==> config.mk <==
export PLATFORM = ihp-sg13g2
export DESIGN_NAME = labs_search_wb
export DESIGN_NICKNAME = d
export VERILOG_FILES = /design/src/rtl/labs_search_wb.sv
export SDC_FILE = /design/constraint.sdc
export NUM_CORES = 1
export LEC_CHECK = 0
export CAP_MARGIN = 25
export CORE_ASPECT_RATIO = 1.1
export CORE_MARGIN = 17
export CORE_UTILIZATION = 30
export CTS_CLUSTER_SIZE = 5
export DETAILED_ROUTE_END_ITERATION = 10
export DONT_BUFFER_PORTS = 1
export GPL_TIMING_DRIVEN = 0
export HOLD_SLACK_MARGIN = 0.1
export PLACE_DENSITY_LB_ADDON = 0.3
export REMOVE_ABC_BUFFERS = 1
export SYNTH_ARGS = -nofsm -noshare
export SYNTH_HDL_FRONTEND = slang
export SYNTH_SLANG_ARGS = --single-unit
==> constraint.sdc <==
create_clock -name wb_clk_i -period 4.6 [get_ports wb_clk_i]
set_input_delay 0 -clock wb_clk_i [delete_from_list [all_inputs] [get_ports wb_clk_i]]
set_output_delay 0 -clock wb_clk_i [all_outputs]
set_load 0.02 [all_outputs]
==> src/rtl/labs_search_wb.sv <==
// Wishbone-attached exhaustive search for a low-autocorrelation binary sequence.
// Scores every candidate in [SEQ_START, SEQ_END] by sidelobe energy and keeps the earliest minimum.
module labs_search_wb #(
  parameter int SEQ_WIDTH = 16,
  parameter int E_WIDTH   = 16
) (
  input  logic         wb_clk_i,
  input  logic         wb_rst_i,
  input  logic         wbs_stb_i,
  input  logic         wbs_cyc_i,
  input  logic         wbs_we_i,
  input  logic [3:0]   wbs_sel_i,
  input  logic [31:0]  wbs_adr_i,
  input  logic [31:0]  wbs_dat_i,
  output logic         wbs_ack_o,
  output logic [31:0]  wbs_dat_o,
  input  logic [127:0] la_data_in,
  output logic [127:0] la_data_out,
  input  logic [127:0] la_oenb,
  output logic [2:0]   irq
);

  localparam int KW = $clog2(SEQ_WIDTH);
  localparam logic [E_WIDTH-1:0] E_MAX = '1;

  typedef enum logic [2:0] {IDLE, LOAD, CORR, CMP, DONE} state_t;

  state_t                 state;
  logic                   ien, done, aborted, ovf;
  logic [SEQ_WIDTH-1:0]   seq_start, seq_end, end_l, cur, seq_p0;
  logic [KW-1:0]          k;
  logic [E_WIDTH-1:0]     acc_p1, best_e;
  logic [SEQ_WIDTH-1:0]   best_seq;
  logic [31:0]            count;
  logic [31:0]            rd_data;
  logic                   busy, acc_cyc, wr, start_req, abort_req;
  logic [2:0]             reg_sel;
  logic signed [7:0]      c_k;
  logic [15:0]            c_sq;
  logic [E_WIDTH:0]       sum;
  logic                   unused_bits;

  // C_k: matching pairs minus mismatching pairs over the L-k overlapping positions.
  function automatic logic signed [7:0] corr_term(input logic [SEQ_WIDTH-1:0] s,
                                                  input logic [KW-1:0] kk);
    logic [SEQ_WIDTH-1:0] x;
    logic [7:0]           pc;
    x  = (s ^ (s >> kk)) & ({SEQ_WIDTH{1'b1}} >> kk);
    pc = '0;
    for (int i = 0; i < SEQ_WIDTH; i++) pc = pc + {7'b0, x[i]};
    return $signed(8'(SEQ_WIDTH) - 8'(kk) - (pc << 1));
  endfunction

  function automatic logic [15:0] square(input logic signed [7:0] c);
    logic [7:0] m;
    m = c[7] ? 8'(-c) : 8'(c);
    return m * m;
  endfunction

  // Returns {overflow, saturated sum}.
  function automatic logic [E_WIDTH:0] sat_add(input logic [E_WIDTH-1:0] a,
                                               input logic [15:0] b);
    logic [E_WIDTH+16:0] w;
    w = {17'b0, a} + {{(E_WIDTH+1){1'b0}}, b};
    if (w > {17'b0, E_MAX}) return {1'b1, E_MAX};
    return {1'b0, w[E_WIDTH-1:0]};
  endfunction

  assign acc_cyc   = wbs_stb_i & wbs_cyc_i & ~wbs_ack_o;
  assign wr        = acc_cyc & wbs_we_i;
  assign reg_sel   = wbs_adr_i[4:2];
  assign start_req = wr && reg_sel == 3'd0 && wbs_dat_i[0] && !wbs_dat_i[1];
  assign abort_req = wr && reg_sel == 3'd0 && wbs_dat_i[1];
  assign busy      = state inside {LOAD, CORR, CMP};

  assign c_k  = corr_term(seq_p0, k);
  assign c_sq = square(c_k);
  assign sum  = sat_add(acc_p1, c_sq);

  assign irq         = {2'b0, done & ien};
  assign la_data_out = {62'b0, done, busy, 32'b0, 32'(cur)};
  assign unused_bits = ^{wbs_sel_i, la_data_in, la_oenb, wbs_adr_i[31:5], wbs_adr_i[1:0], wbs_dat_i};

  always_comb begin
    rd_data = '0;
    case (reg_sel)
      3'd0:    rd_data[2] = ien;
      3'd1:    rd_data[3:0] = {ovf, aborted, done, busy};
      3'd2:    rd_data = 32'(seq_start);
      3'd3:    rd_data = 32'(seq_end);
      3'd4:    rd_data = 32'(best_e);
      3'd5:    rd_data = 32'(best_seq);
      3'd6:    rd_data = count;
      default: rd_data = '0;
    endcase
  end

  always_ff @(posedge wb_clk_i) begin
    if (wb_rst_i) begin
      state     <= IDLE;
      wbs_ack_o <= 1'b0;
      wbs_dat_o <= '0;
      ien       <= 1'b0;
      done      <= 1'b0;
      aborted   <= 1'b0;
      ovf       <= 1'b0;
      seq_start <= '0;
      seq_end   <= '0;
      end_l     <= '0;
      cur       <= '0;
      seq_p0    <= '0;
      k         <= '0;
      acc_p1    <= '0;
      best_e    <= E_MAX;
      best_seq  <= '0;
      count     <= '0;
    end else begin
      wbs_ack_o <= acc_cyc;
      if (acc_cyc) wbs_dat_o <= rd_data;
      if (wr) begin
        case (reg_sel)
          3'd0:    ien       <= wbs_dat_i[2];
          3'd2:    seq_start <= wbs_dat_i[SEQ_WIDTH-1:0];
          3'd3:    seq_end   <= wbs_dat_i[SEQ_WIDTH-1:0];
          default: ;
        endcase
      end

      if (busy && abort_req) begin
        state   <= IDLE;
        aborted <= 1'b1;
        done    <= 1'b0;
      end else begin
        case (state)
          IDLE: if (start_req) begin
            best_e   <= E_MAX;
            best_seq <= '0;
            count    <= '0;
            aborted  <= 1'b0;
            ovf      <= 1'b0;
            cur      <= seq_start;
            end_l    <= seq_end;
            done     <= seq_start > seq_end;
            state    <= (seq_start > seq_end) ? DONE : LOAD;
          end
          // stage p0: candidate latched, energy accumulator cleared
          LOAD: begin
            seq_p0 <= cur;
            acc_p1 <= '0;
            k      <= KW'(1);
            state  <= CORR;
          end
          // stage p1: one lag per cycle folded into the saturating energy sum
          CORR: begin
            acc_p1 <= sum[E_WIDTH-1:0];
            if (sum[E_WIDTH]) ovf <= 1'b1;
            if (k == KW'(SEQ_WIDTH - 1)) state <= CMP;
            else k <= k + KW'(1);
          end
          // stage p2: compare against best, then advance or finish
          CMP: begin
            count <= count + 32'd1;
            if (acc_p1 < best_e) begin
              best_e   <= acc_p1;
              best_seq <= seq_p0;
            end
            if (seq_p0 == end_l) begin
              done  <= 1'b1;
              state <= DONE;
            end else begin
              cur   <= cur + SEQ_WIDTH'(1);
              state <= LOAD;
            end
          end
          DONE:    state <= IDLE;
          default: state <= IDLE;
        endcase
      end
    end
  end

endmodule

# Yosys cells after proc, flatten, opt, wreduce, memory -nomap -nowiden
# Index checks and enable logic that the tools add are counted.
# op_classes
n_addsub	22
multipliers	1
order_cmp	3
eq_ne	18
n_shift	2
mux	35
bitwise_logic	8
n_reduce_logical	29
# op_table
cell	n
$pmux W28 S5	1
$pmux W16 S2	4
$mux W16	6
$pmux W32 S2	1
$add A7 B1 Y7	9
$mux W17	2
$add A32 B1 Y32 const B	1
$mux W32	1
$add A16 B16 Y17	1
$gt A17 B16 Y1 const B	1
$add A16 B1 Y16 const B	1
$and A16 B16 Y16	1
$eq A16 B16 Y1	1
$gt A16 B16 Y1	1
$lt A16 B16 Y1	1
$mul A8 B8 Y16	1
$shr A16 B4 Y16	1
$shr A16 B4 Y16 const A	1
$xor A16 B16 Y16	1
$reduce_and A2 Y1	7
$eq A3 B2 Y1 const B	4
$mux W3	4
$pmux W2 S6	1
$pmux W3 S4	1
32 further kinds	65
# word_totals
reg_bits	204
inputBits	329
output_inout_bits	164
wordCells	135

# Depth between registers and ports, before layout
# Gate-level depths: netlist (run 1).
# logic_depth
ltp_word	28
depth_mapped	40
depth_no_buf	23

# Worst setup path before layout (run 1)
# No wires, ideal clock.
# synth_path
path_type	reg2reg
startpoint	register k[1]
endpoint	register acc_p1[4]
setup_time_ns	0.139
arrival_ns	4.091
t_required_ns	4.461
setup_slack_ns	0.369
stages_incl_launch_ff	39
cell_sequence	dfrbpq_1 buf_8 buf_16 buf_4 mux2_1 mux4_1 xnor2_1 xor2_1 nand2_1 a21o_1 buf_2 and4_1 buf_8 or3_2 buf_8 a21o_1 and2_1 buf_4 [3 not listed] a221oi_1 buf_4 or3_1 buf_2 and2_1 buf_4 a21oi_2 or3_1 buf_2 o21ai_1 buf_2 nand4_1 and4_1 buf_4 nor4_1 buf_4 nor2_2 a221oi_1
# synth_via
elab_chain_len	27
elab_cells_between_ends	29
# synth_lines
element	line_no	rtl
start: declaration	31	logic [KW-1:0] k;
start signal: assignment	158	else k <= k + KW'(1);
$shr A16 B4 Y16	48	x = (s ^ (s >> kk)) & ({SEQ_WIDTH{1'b1}} >> kk);
$xor A16 B16 Y16	48	
$and A16 B16 Y16	48	
$add A1 B1 Y2	50	for (int i = 0; i < SEQ_WIDTH; i++) pc = pc + {7'b0, x[i]};
$add A2 B1 Y3	50	
$add A3 B1 Y4	50	
$add A4 B1 Y5	50	
$add A5 B1 Y6	50	
[11 not listed]	--	
$neg A8 Y8	56	m = c[7] ? 8'(-c) : 8'(c);
$mux W8 *	56	
$mul A8 B8 Y16 *	57	return m * m;
$add A16 B16 Y17 *	64	w = {17'b0, a} + {{(E_WIDTH+1){1'b0}}, b};
$gt A17 B16 Y1	65	if (w > {17'b0, E_MAX}) return {1'b1, E_MAX};
$mux W1	65	
$mux W17 *	66	return {1'b0, w[E_WIDTH-1:0]};
$pmux W16 S2 *	134	case (state)
end signal: assignment	155	acc_p1 <= sum[E_WIDTH-1:0];
end: declaration	32	logic [E_WIDTH-1:0] acc_p1, best_e;
# Every way passes the cells marked *; elsewhere a longest branch is shown, timed or not.
# A chain may end at the register's enable or synchronous reset.

# Worst setup path in the final report (run 1)
# layout_path
startpoint	register k[1]
endpoint	register acc_p1[1]
# Same word-level chain as after synthesis.

==> impl_metrics.yaml, run 1 <==
critical_path:
  timing.rr.end: "acc_p1[1]$_SDFFE_PP0P_"
  critPathTopFamily: "simple AND/OR/NAND/NOR gates"
  worstPathArrival_ps: 4750
  critPathSlowestCell: "nor2b_2"
  worstPathRequired_ps: 4740
  end_kind: "register"
  startpoint_type: "register"
  rrSetupSlack_ps: -10
  critPathMaxStageDelay_ps: 220
  crit_type: "register to register"
  critPathBufInv: 12
  critPathMaxFanout: 8
  cpMostUsedCell: "buf_2"
  reg2reg_depth: 34
  r2r_start: "k[1]$_SDFFE_PP0P_"
global_routing:
  antenna_found_initial: 0
  overflow: 0
  grt_max_degree: 121
  grt.total_usage_pct: 7.470
  grt_pass1_wl_microns: 99770
  grt_pass1_vias: 13910
cells_and_area:
  syn2layout_area_growth_pct: 23.85
  layout_common_cells: "nand2_1, tiehi, buf_1"
  num_antenna_cells: 0
  nets: 2724
  final_cell_count_no_fill: 2401
  fillCellCount: 5739
  final_common_cell: "nand2_1"
  seq_area_sq_um: 10010
  postLayoutCellArea_sq_um: 33860
  multiInputGateArea_sq_um: 13840
  drive_above_1_share_pct: 7.913
  post-route-util_pct: 37.54
synth:
  ys_seq_elements: 204
  synth_area_sq_um: 27340
  netlist_instances: 2014
  avgSynthCellArea_sq_um: 13.58
  yosysUniqueCellTypes: 40
  ys_warn_count: 1
  ys_seq_area_share_pct: 36.56
  ys.flop_type: "dfrbpq_1"
routing:
  vias: 14390
  routed_via_density: 5.993
  drt_pre_antenna_iters: 5
  drt_wl_total_microns: 67410
  drt-wirelength-per-cell_microns: 28.08
  drc: 0
  ant_nets: 0
  drtIter0Drc: 920
placed_design:
  place_congestion: 0.5088
  dp_cells: 2068
  dp_hpwl_microns: 48380
  numPortBuffers: 0
  placed_cell_area_sq_um: 27300
  pre_cts_ws_ps: -1627
clocking:
  htreeDepth: 3
  cts_made_buffers: 50
  cts_root_buf: "buf_16"
  cts_buffer_depth: 3
  cts_tree: "built"
  clkSinkCount: 204
  clkTransAtPathRegs_ps: 20
  clk_latency_ps: 270
die:
  start_util_pct: 30.31
  tapCellCount: 0
  die_w_microns: 321.9
  dieArea_sq_um: 112900
  num_rows: 83
  die_y_microns: 350.6
  core_area_sq_um: 90210
  pin_count: 493
timing:
  drv_fanout: 0
  clock_skew_ps: 7.853
  worst_pin_slew_ps: 501.0
  hold-worst-slack_ps: 106.0
  rsz0062_at_grt: "yes"
  setup_slack_ps: -10.12
  hold_violations: 0
  period_share_pct: 100.2
  layout_min_cycle_time_ps: 4610
  max_clock_freq_ghz: 0.2169
  max_slew_margin_pct: 80.02
  finalMaxSlewViolations: 0
  setup_viol: 2
status:
  violations: "setup timing"
  status: "finished with violations"
job:
  cap_viol_max_count: 0
hold_path:
  worst_hold_path_type: "primary input to register"
  hp-start: "wb_rst_i"
  worstHoldEndpoint: "k[3]$_SDFFE_PP0P_"
  hold_depth: 2
pwr:
  p_per_area_nw_per_um2: 149.4
  p_sw_mw: 0.8204
  p_comb_share_pct: 3.1
  netSwitchingFraction_pct: 16.21
  p_leak_nw: 3723
  worst_ir_drop_vdd_uv: 5959
  seq_power_share_pct: 47.6
  p_clk_share_pct: 49.3
  internal-power_mw: 4.236
==> area by class of cell <==
type                            instances  area share (%)
Clock buffer                           57           7.635
Clock inverter                          1         0.01607
Inverter                               75           1.232
Multi-Input combinational cell       1348           40.88
Sequential cell                       204           29.57
Tie cell                              316           6.772
Timing Repair Buffer                  400           13.90
==> sequential cells by signal, summed over array words and instances, names as in the netlist <==
name and cells:
count 32, wbs_dat_o 32, acc_p1 16, best_e 16, best_seq 16, cur 16, end_l 16, seq_end 16
seq_p0 16, seq_start 16, k 4, state 3, aborted 1, done 1, ien 1, ovf 1
wbs_ack_o 1
==> cells by family after synthesis <==
logic type,share of synthesized area (%)
flip-flops,36.56
AND/OR/NAND/NOR,23.77
buffers and inverters,13.31
XOR/XNOR,5.840
AO/OA/AOI/OAI,16.09
other,0.05309
multiplexers,4.380
==> cell usage after synthesis, types with 10 or more instances <==
cell	count	area share, %
a21o_1	18	0.84
a21oi_1	143	4.7
a221oi_1	50	2.7
a22oi_1	112	4.4
and2_1	42	1.4
and3_1	12	0.56
and4_1	13	0.69
buf_1	317	8.4
buf_2	38	1.3
buf_4	16	0.85
buf_8	13	1.1
dfrbpq_1	204	37
inv_1	74	1.5
mux2_1	45	3.0
mux4_1	10	1.4
nand2_1	254	6.7
nand2b_1	38	1.3
nand3_1	57	1.9
nand3b_1	15	0.70
nand4_1	24	0.96
nor2_1	169	4.5
nor2b_1	32	1.1
nor3_1	30	1.0
nor4_1	14	0.56
o21ai_1	98	3.3
or2_1	34	1.1
or3_1	10	0.46
xnor2_1	51	2.7
xor2_1	59	3.1
==> through the flow <==
stage / setup TNS [ps] / power, mW
detailed placement: -21580 / 2.538
global route: -3342 / 5.165
floorplan: -7355 / 2.513
global placement: -32080 / 2.532
CTS: 0 / 5.059
finish: -16.53 / 5.060
==> power groups by stage <==
stage                     registers (mW)  clock network [mW]  logic [mW]
after floorplan                     2.42                   0      0.0923
after global placement              2.42                   0       0.108
after detailed placement            2.42                   0       0.115
after CTS                           2.41                2.51       0.143
after global routing                2.41                2.59       0.172
final                               2.41                2.50       0.156
==> worst max path at each step <==
| stage | slack (ps) | start | to | cells past startpoint |
|---|---|---|---|---|
| 2_1_floorplan | -580 | k[0]$_SDFFE_PP0P_ | acc_p1[4]$_SDFFE_PP0P_ | 23 |
| 3_3_place_gp | -2160 | k[0]$_SDFFE_PP0P_ | acc_p1[7]$_SDFFE_PP0P_ | 23 |
| 3_5_place_dp | -1630 | k[0]$_SDFFE_PP0P_ | acc_p1[5]$_SDFFE_PP0P_ | 28 |
| 4_1_cts | 0.5 | k[2]$_SDFFE_PP0P_ | acc_p1[1]$_SDFFE_PP0P_ | 31 |
| 5_1_grt | -240 | k[1]$_SDFFE_PP0P_ | ovf$_SDFFE_PP0P_ | 33 |
| 6_report | -10 | k[1]$_SDFFE_PP0P_ | acc_p1[1]$_SDFFE_PP0P_ | 34 |
==> routing by layer <==
metal   routed length (microns)  GRT usage [%]
Metal2                    35330          19.24
Metal3                    28370          11.25
Metal5                        0              0
Metal4                     3713         0.1764
==> what timing repair did <==
| action | CTS | global route |
|---|---|---|
| hold buffers | 138 | 0 |
| gates resized for setup | 58 | 82 |
| endpoints found under the hold margin | 167 | 0 |
| pin swaps | 33 | 76 |
| setup buffers | 48 | 88 |
| endpoints found under the setup margin | 17 | 20 |
(Power assumes the default switching activity.)
==> inputs of run 2 (changes only) <==
--- a/config.mk
+++ b/config.mk
@@ -5,6 +5,7 @@
 export SDC_FILE = /design/constraint.sdc
 export NUM_CORES = 1
 export LEC_CHECK = 0
+export ABC_AREA = 1
 export CAP_MARGIN = 25
 export CORE_ASPECT_RATIO = 1.1
 export CORE_MARGIN = 17
==> run 2 against run 1 <==
Net effect: the run ends with hold timing, setup timing unresolved; clock skew rose by 1.8 ps; hold slack lost 280 ps; fmax is 7.6% lower; synthesized cell count fell by 11%; first-iteration DRC count shrank 2.3%; core utilization up 1.8 points; cell count down 4.2%; sequential cell count stayed put.
==> impl_metrics.yaml, run 2 <==
timing:
  hold_violations: 16
  layout_min_cycle_time_ps: 4988
  worst_pin_slew_ps: 392.5
  finalMaxSlewViolations: 0
  drv_fanout: 0
  rsz0062_at_grt: "yes"
  period_share_pct: 108.4
  finalSetupTns_ps: -6615
  setup_slack_ps: -388.4
  max_clock_freq_ghz: 0.2005
  setup_viol: 19
  hold-worst-slack_ps: -173.5
  clock_skew_ps: 9.608
  max_slew_margin_pct: 84.35
die:
  start_util_pct: 30.49
  core_area_sq_um: 78100
  die_w_microns: 302.6
  tapCellCount: 0
  die_y_microns: 329.5
  pin_count: 493
  dieArea_sq_um: 99700
  num_rows: 77
routing:
  drt-wirelength-per-cell_microns: 26.98
  ant_nets: 0
  routed_via_density: 5.700
  vias: 13110
  drt_pre_antenna_iters: 5
  drt_wl_total_microns: 62050
  drtIter0Drc: 899
  drc: 0
job:
  cap_viol_max_count: 0
synth:
  synth_top_area_cell: "dfrbpq_1"
  yosys-top-cells-area: "dfrbpq_1, nand2_1, a21oi_1"
  synth_top_area_share_pct: 41.98
  ys_seq_elements: 204
  netlist_instances: 1794
  synth_area_sq_um: 23810
  synth_common_cells: "nand2_1, dfrbpq_1, inv_1"
  yosysUniqueCellTypes: 36
  avgSynthCellArea_sq_um: 13.27
  ys_warn_count: 1
  ys_seq_area_share_pct: 41.98
  ys.flop_type: "dfrbpq_1"
  synth_most_common_cell: "nand2_1"
critical_path:
  end_kind: "register"
  critPathMaxFanout: 8
  startpoint_type: "register"
  critPathMaxStageDelay_ps: 200
  worstPathArrival_ps: 5130
  crit_type: "register to register"
  rrSetupSlack_ps: -390
  cpMostUsedCell: "buf_1"
  critPathSlowestCell: "dfrbpq_2"
  worstPathRequired_ps: 4740
clocking:
  cts_made_buffers: 50
  clkTransAtPathRegs_ps: 20
  htreeDepth: 3
  cts_tree: "built"
  cts_root_buf: "buf_16"
  postCtsHoldBufs: 78
  clk_latency_ps: 270
  cts_buffer_depth: 3
  clkSinkCount: 204
global_routing:
  grt_max_degree: 74
  grt_pass1_vias: 12540
  grt_pass1_wl_microns: 90970
  grt.total_usage_pct: 7.826
  antenna_found_initial: 0
  overflow: 0
placed_design:
  placed_cell_area_sq_um: 25030
  dp_hpwl_microns: 46190
  numPortBuffers: 0
  place_congestion: 0.5025
cells_and_area:
  post-route-util_pct: 39.35
  num_antenna_cells: 0
  largest_registers: "count: 32 flops, wbs_dat_o: 32 flops"
  drive_above_1_share_pct: 12.26
  final_common_cell: "buf_1"
  syn2layout_area_growth_pct: 29.06
  nets: 2623
  layout_common_cells: "buf_1, tiehi, dfrbpq_1"
  postLayoutCellArea_sq_um: 30730
hold_path:
  worst_hold_path_type: "primary input to register"
status:
  status: "finished with violations"
  violations: "hold timing, setup timing"
==> run 2: cell count changes in the layout (fill, tap and decap cells not counted), moves of 37 or more <==
cell and change:
dlygate4sd3_1 -60, xor2_1 -40, o21ai_1 +37, buf_1 +38, nand2_1 -58, mux2_1 -40
inv_1 +101, nand2_2 +93, nand3_1 +46
==> run 2: kinds of logic (layout without fill, tap and decap cells) <==
logic type                Yosys count  count (layout)  share of synthesized area (%)
AOI/OAI and AO/OA                 422             422                          17.69
xor gates and xnor gates           51              51                          3.109
buffers and inverters             417             609                          12.80
DFF                               204             204                          41.98
other                               2             316                        0.06097
and+or+nand+nor                   698             698                          24.36
==> run 2: worst max-delay path, delay by kind of cell (launching register included) <==
kind	cells	cell delay (ps)
buf+inv	48	3460
flops	1	200
simple gates	14	1200
==> run 2: repair_timing <==
action,in CTS,in global routing
setup buffers,82,80
hold endpoints to repair,113,16
endpoints found under the setup margin,27,24
resized for setup,81,72
pin swaps,49,51
==> run 2: final timing paths <==
check / start / to / depth (start not counted)
setup reg to reg: wbs_ack_o$_SDFF_PP0_ / count[6]$_SDFFE_PP0P_ / 62
hold reg to reg: aborted$_SDFFE_PP0P_ / aborted$_SDFFE_PP0P_ / 2
hold / removal: wb_rst_i / acc_p1[0]$_SDFFE_PP0P_ / 1
setup / recovery: wbs_ack_o$_SDFF_PP0_ / count[6]$_SDFFE_PP0P_ / 62
==> run 2: cell type report <==
class                      count  area [sq um]
fill                        5001         47370
timing repair buffer         340          3540
clock buffer                  57          2586
inverter                     211          1261
multi-input combinational   1171         11040
tie                          316          2293
clock inverter                 1         5.443
sequential                   204         10000
==> run 2: metal layers <==
metal	global-route usage (%)	vias up	routed length [microns]
Metal1	-	6681	-
Metal2	20.14	5936	32060
Metal3	11.90	492	25990
Metal4	0.2200	2	3957
Metal5	0	-	36
==> run 2: metrics by stage <==
stage	setup WS, ps	std cells	hold WS, ps
2_1_floorplan	-660.8	1902	49.90
3_3_place_gp	-2472	1902	85.46
3_5_place_dp	-1435	2008	82.55
4_1_cts	-206.2	2222	-143.5
5_1_grt	-877.3	2300	-128.7
6_report	-388.4	2300	-173.5
Power of run 2 is left out: the tool's default activity adds up to more than one toggle a clock period on the data nets, which glitch-free logic cannot reach.
==> inputs of run 3 (changes only) <==
--- a/config.mk
+++ b/config.mk
@@ -7,6 +7,8 @@
 export LEC_CHECK = 0
 export ABC_AREA = 1
 export CAP_MARGIN = 25
+export CELL_PAD_IN_SITES_DETAIL_PLACEMENT = 1
+export CELL_PAD_IN_SITES_GLOBAL_PLACEMENT = 2
 export CORE_ASPECT_RATIO = 1.1
 export CORE_MARGIN = 17
 export CORE_UTILIZATION = 30
==> run 3 against run 2 <==
Net effect: global-route usage up 0.72 points; first-iteration DRC count down 22%; highest routed layer unchanged; setup slack lost 240 ps; sequential cell count unchanged; non-clock buffer count increased by 114; critical endpoint unchanged; die area is the same; via count increased by 2.8%; cell area up 2.9%; count of clock-buffer cells in the layout unchanged; fmax fell by 4.6%; the flow still finishes with violations (hold timing, setup timing); sequential share of layout area down 0.91 points; wire length rose by 16%.
==> impl_metrics.yaml, run 3 (synthesis results as in run 2) <==
routing:
  drtIter0Drc: 705
  wl_metal3_microns: 28990
  metal2Wirelength_microns: 39090
  routed_via_density: 5.582
  drt_pre_antenna_iters: 5
  drt_wl_total_microns: 71800
  drt-wirelength-per-cell_microns: 29.74
  vias: 13480
  wl_metal4_microns: 3715
  drc: 0
  ant_nets: 0
cells_and_area:
  layout_common_cells: "buf_1, tiehi, dfrbpq_1"
  syn2layout_area_growth_pct: 32.83
  num_antenna_cells: 0
  nets: 2737
  largest_registers: "count: 32 flops, wbs_dat_o: 32 flops"
  final_common_cell: "buf_1"
  drive_above_1_share_pct: 11.68
  final_cell_count_no_fill: 2414
  post-route-util_pct: 40.50
critical_path:
  critPathSlowestCell: "dfrbpq_2"
  r2r_start: "wbs_ack_o$_SDFF_PP0_"
  crit_type: "register to register"
  critPathTopFamily: "buffers and inverters"
  worstPathArrival_ps: 5380
  reg2reg_depth: 61
  critPathMaxFanout: 8
  critPathMaxStageDelay_ps: 200
  startpoint_type: "register"
  worstPathRequired_ps: 4750
  crit_path_start: "wbs_ack_o$_SDFF_PP0_"
  cpMostUsedCell: "buf_1"
  end_kind: "register"
  rrSetupSlack_ps: -630
  timing.rr.end: "count[6]$_SDFFE_PP0P_"
  critPathBufInv: 47
clocking:
  cts_made_buffers: 50
  clk_latency_ps: 280
  clkSinkCount: 204
  cts_tree: "built"
  cts_root_buf: "buf_16"
  htreeDepth: 3
  cts_buffer_depth: 3
  clkTransAtPathRegs_ps: 20
  postCtsHoldBufs: 79
die:
  die_w_microns: 302.6
  tapCellCount: 0
  pin_count: 493
  num_rows: 77
  core_area_sq_um: 78100
  dieArea_sq_um: 99700
  start_util_pct: 30.49
  die_y_microns: 329.5
timing:
  setup_viol: 22
  layout_min_cycle_time_ps: 5228
  drv_fanout: 0
  finalMaxSlewViolations: 0
  rsz0062_at_grt: "yes"
  hold-worst-slack_ps: -182.3
  max_clock_freq_ghz: 0.1913
  setup_slack_ps: -628.1
  hold_violations: 16
  max_slew_margin_pct: 83.20
  clock_skew_ps: 9.401
  period_share_pct: 113.7
  worst_pin_slew_ps: 421.3
hold_path:
  worstHoldEndpoint: "acc_p1[2]$_SDFFE_PP0P_"
  worst_hold_path_type: "primary input to register"
  hold_depth: 1
  hp-start: "wb_rst_i"
global_routing:
  grt_pass1_wl_microns: 98500
  grt_max_degree: 74
  grt.total_usage_pct: 8.544
  grt_pass1_vias: 13170
  antenna_found_initial: 0
  overflow: 0
job:
  cap_viol_max_count: 0
placed_design:
  pre_cts_ws_ps: -1718
  numPortBuffers: 0
  place_congestion: 0.5022
  dp_cells: 2014
  dp_hpwl_microns: 50570
status:
  status: "finished with violations"
  violations: "hold timing, setup timing"
[run 3: cell count changes in the layout (fill, tap and decap cells not counted), moves of 2 or more]
cell | previous run | this run
buf_2 | 7 | 12
buf_1 | 233 | 344
buf_4 | 8 | 5
inv_4 | 6 | 8
buf_8 | 11 | 8
nor2_2 | 22 | 18
nor2_1 | 144 | 148
buf_16 | 60 | 63
dfrbpq_2 | 4 | 6
dfrbpq_1 | 200 | 198
[run 3: worst max-delay path by stage]
stage,end,slack [ps],cells after the start
5_1_grt,ovf$_SDFFE_PP0P_,-930,54
2_1_floorplan,count[31]$_SDFFE_PP0P_,-660,59
6_report,count[6]$_SDFFE_PP0P_,-630,61
3_3_place_gp,count[31]$_SDFFE_PP0P_,-2600,59
4_1_cts,acc_p1[11]$_SDFFE_PP0P_,-330,59
3_5_place_dp,acc_p1[11]$_SDFFE_PP0P_,-1720,56
[run 3: final cells by class]
type | instances | area, sq um
fillers | 5751 | 46470
multi-input cells | 1171 | 11020
repair buffers | 454 | 4429
clock buffers | 57 | 2586
tie cells | 316 | 2293
inverters | 211 | 1286
clock inverters | 1 | 5.443
flip-flops and latches | 204 | 10000
[run 3: timing repair]
| action | in CTS | in global routing |
|---|---|---|
| setup endpoints to repair | 31 | 24 |
| hold endpoints to repair | 113 | 16 |
| gates resized for setup | 87 | 69 |
| cloned | 0 | 0 |
| setup buffers | 66 | 206 |
| pin swaps | 46 | 40 |
[run 3: stage by stage]
| step | area [sq um] | setup TNS, ps | hold WS (ps) |
|---|---|---|---|
| after floorplan | 24260 | -3076 | 49.90 |
| after global placement | 24260 | -93410 | 84.73 |
| after detailed placement | 25070 | -36310 | 84.49 |
| after CTS | 29860 | -5106 | -140.9 |
| after global routing | 31630 | -18390 | -108.3 |
| final | 31630 | -7670 | -182.3 |
[run 3: routing by layer]
layer	up-vias	share of wire, %	GRT usage, %
Metal5	-	0.0056	0
Metal4	2	5.2	0.1467
Metal3	345	40	12.91
Metal2	6222	54	22.18
Metal1	6906	-	-
[run 3: worst register-to-register path, delay by kind of cell (launching register included)]
family        cells  stage delay [ps]
flops             1              200
buf+inv          47             3680
simple gates     14             1240
Power of run 3 is left out for the same reason.
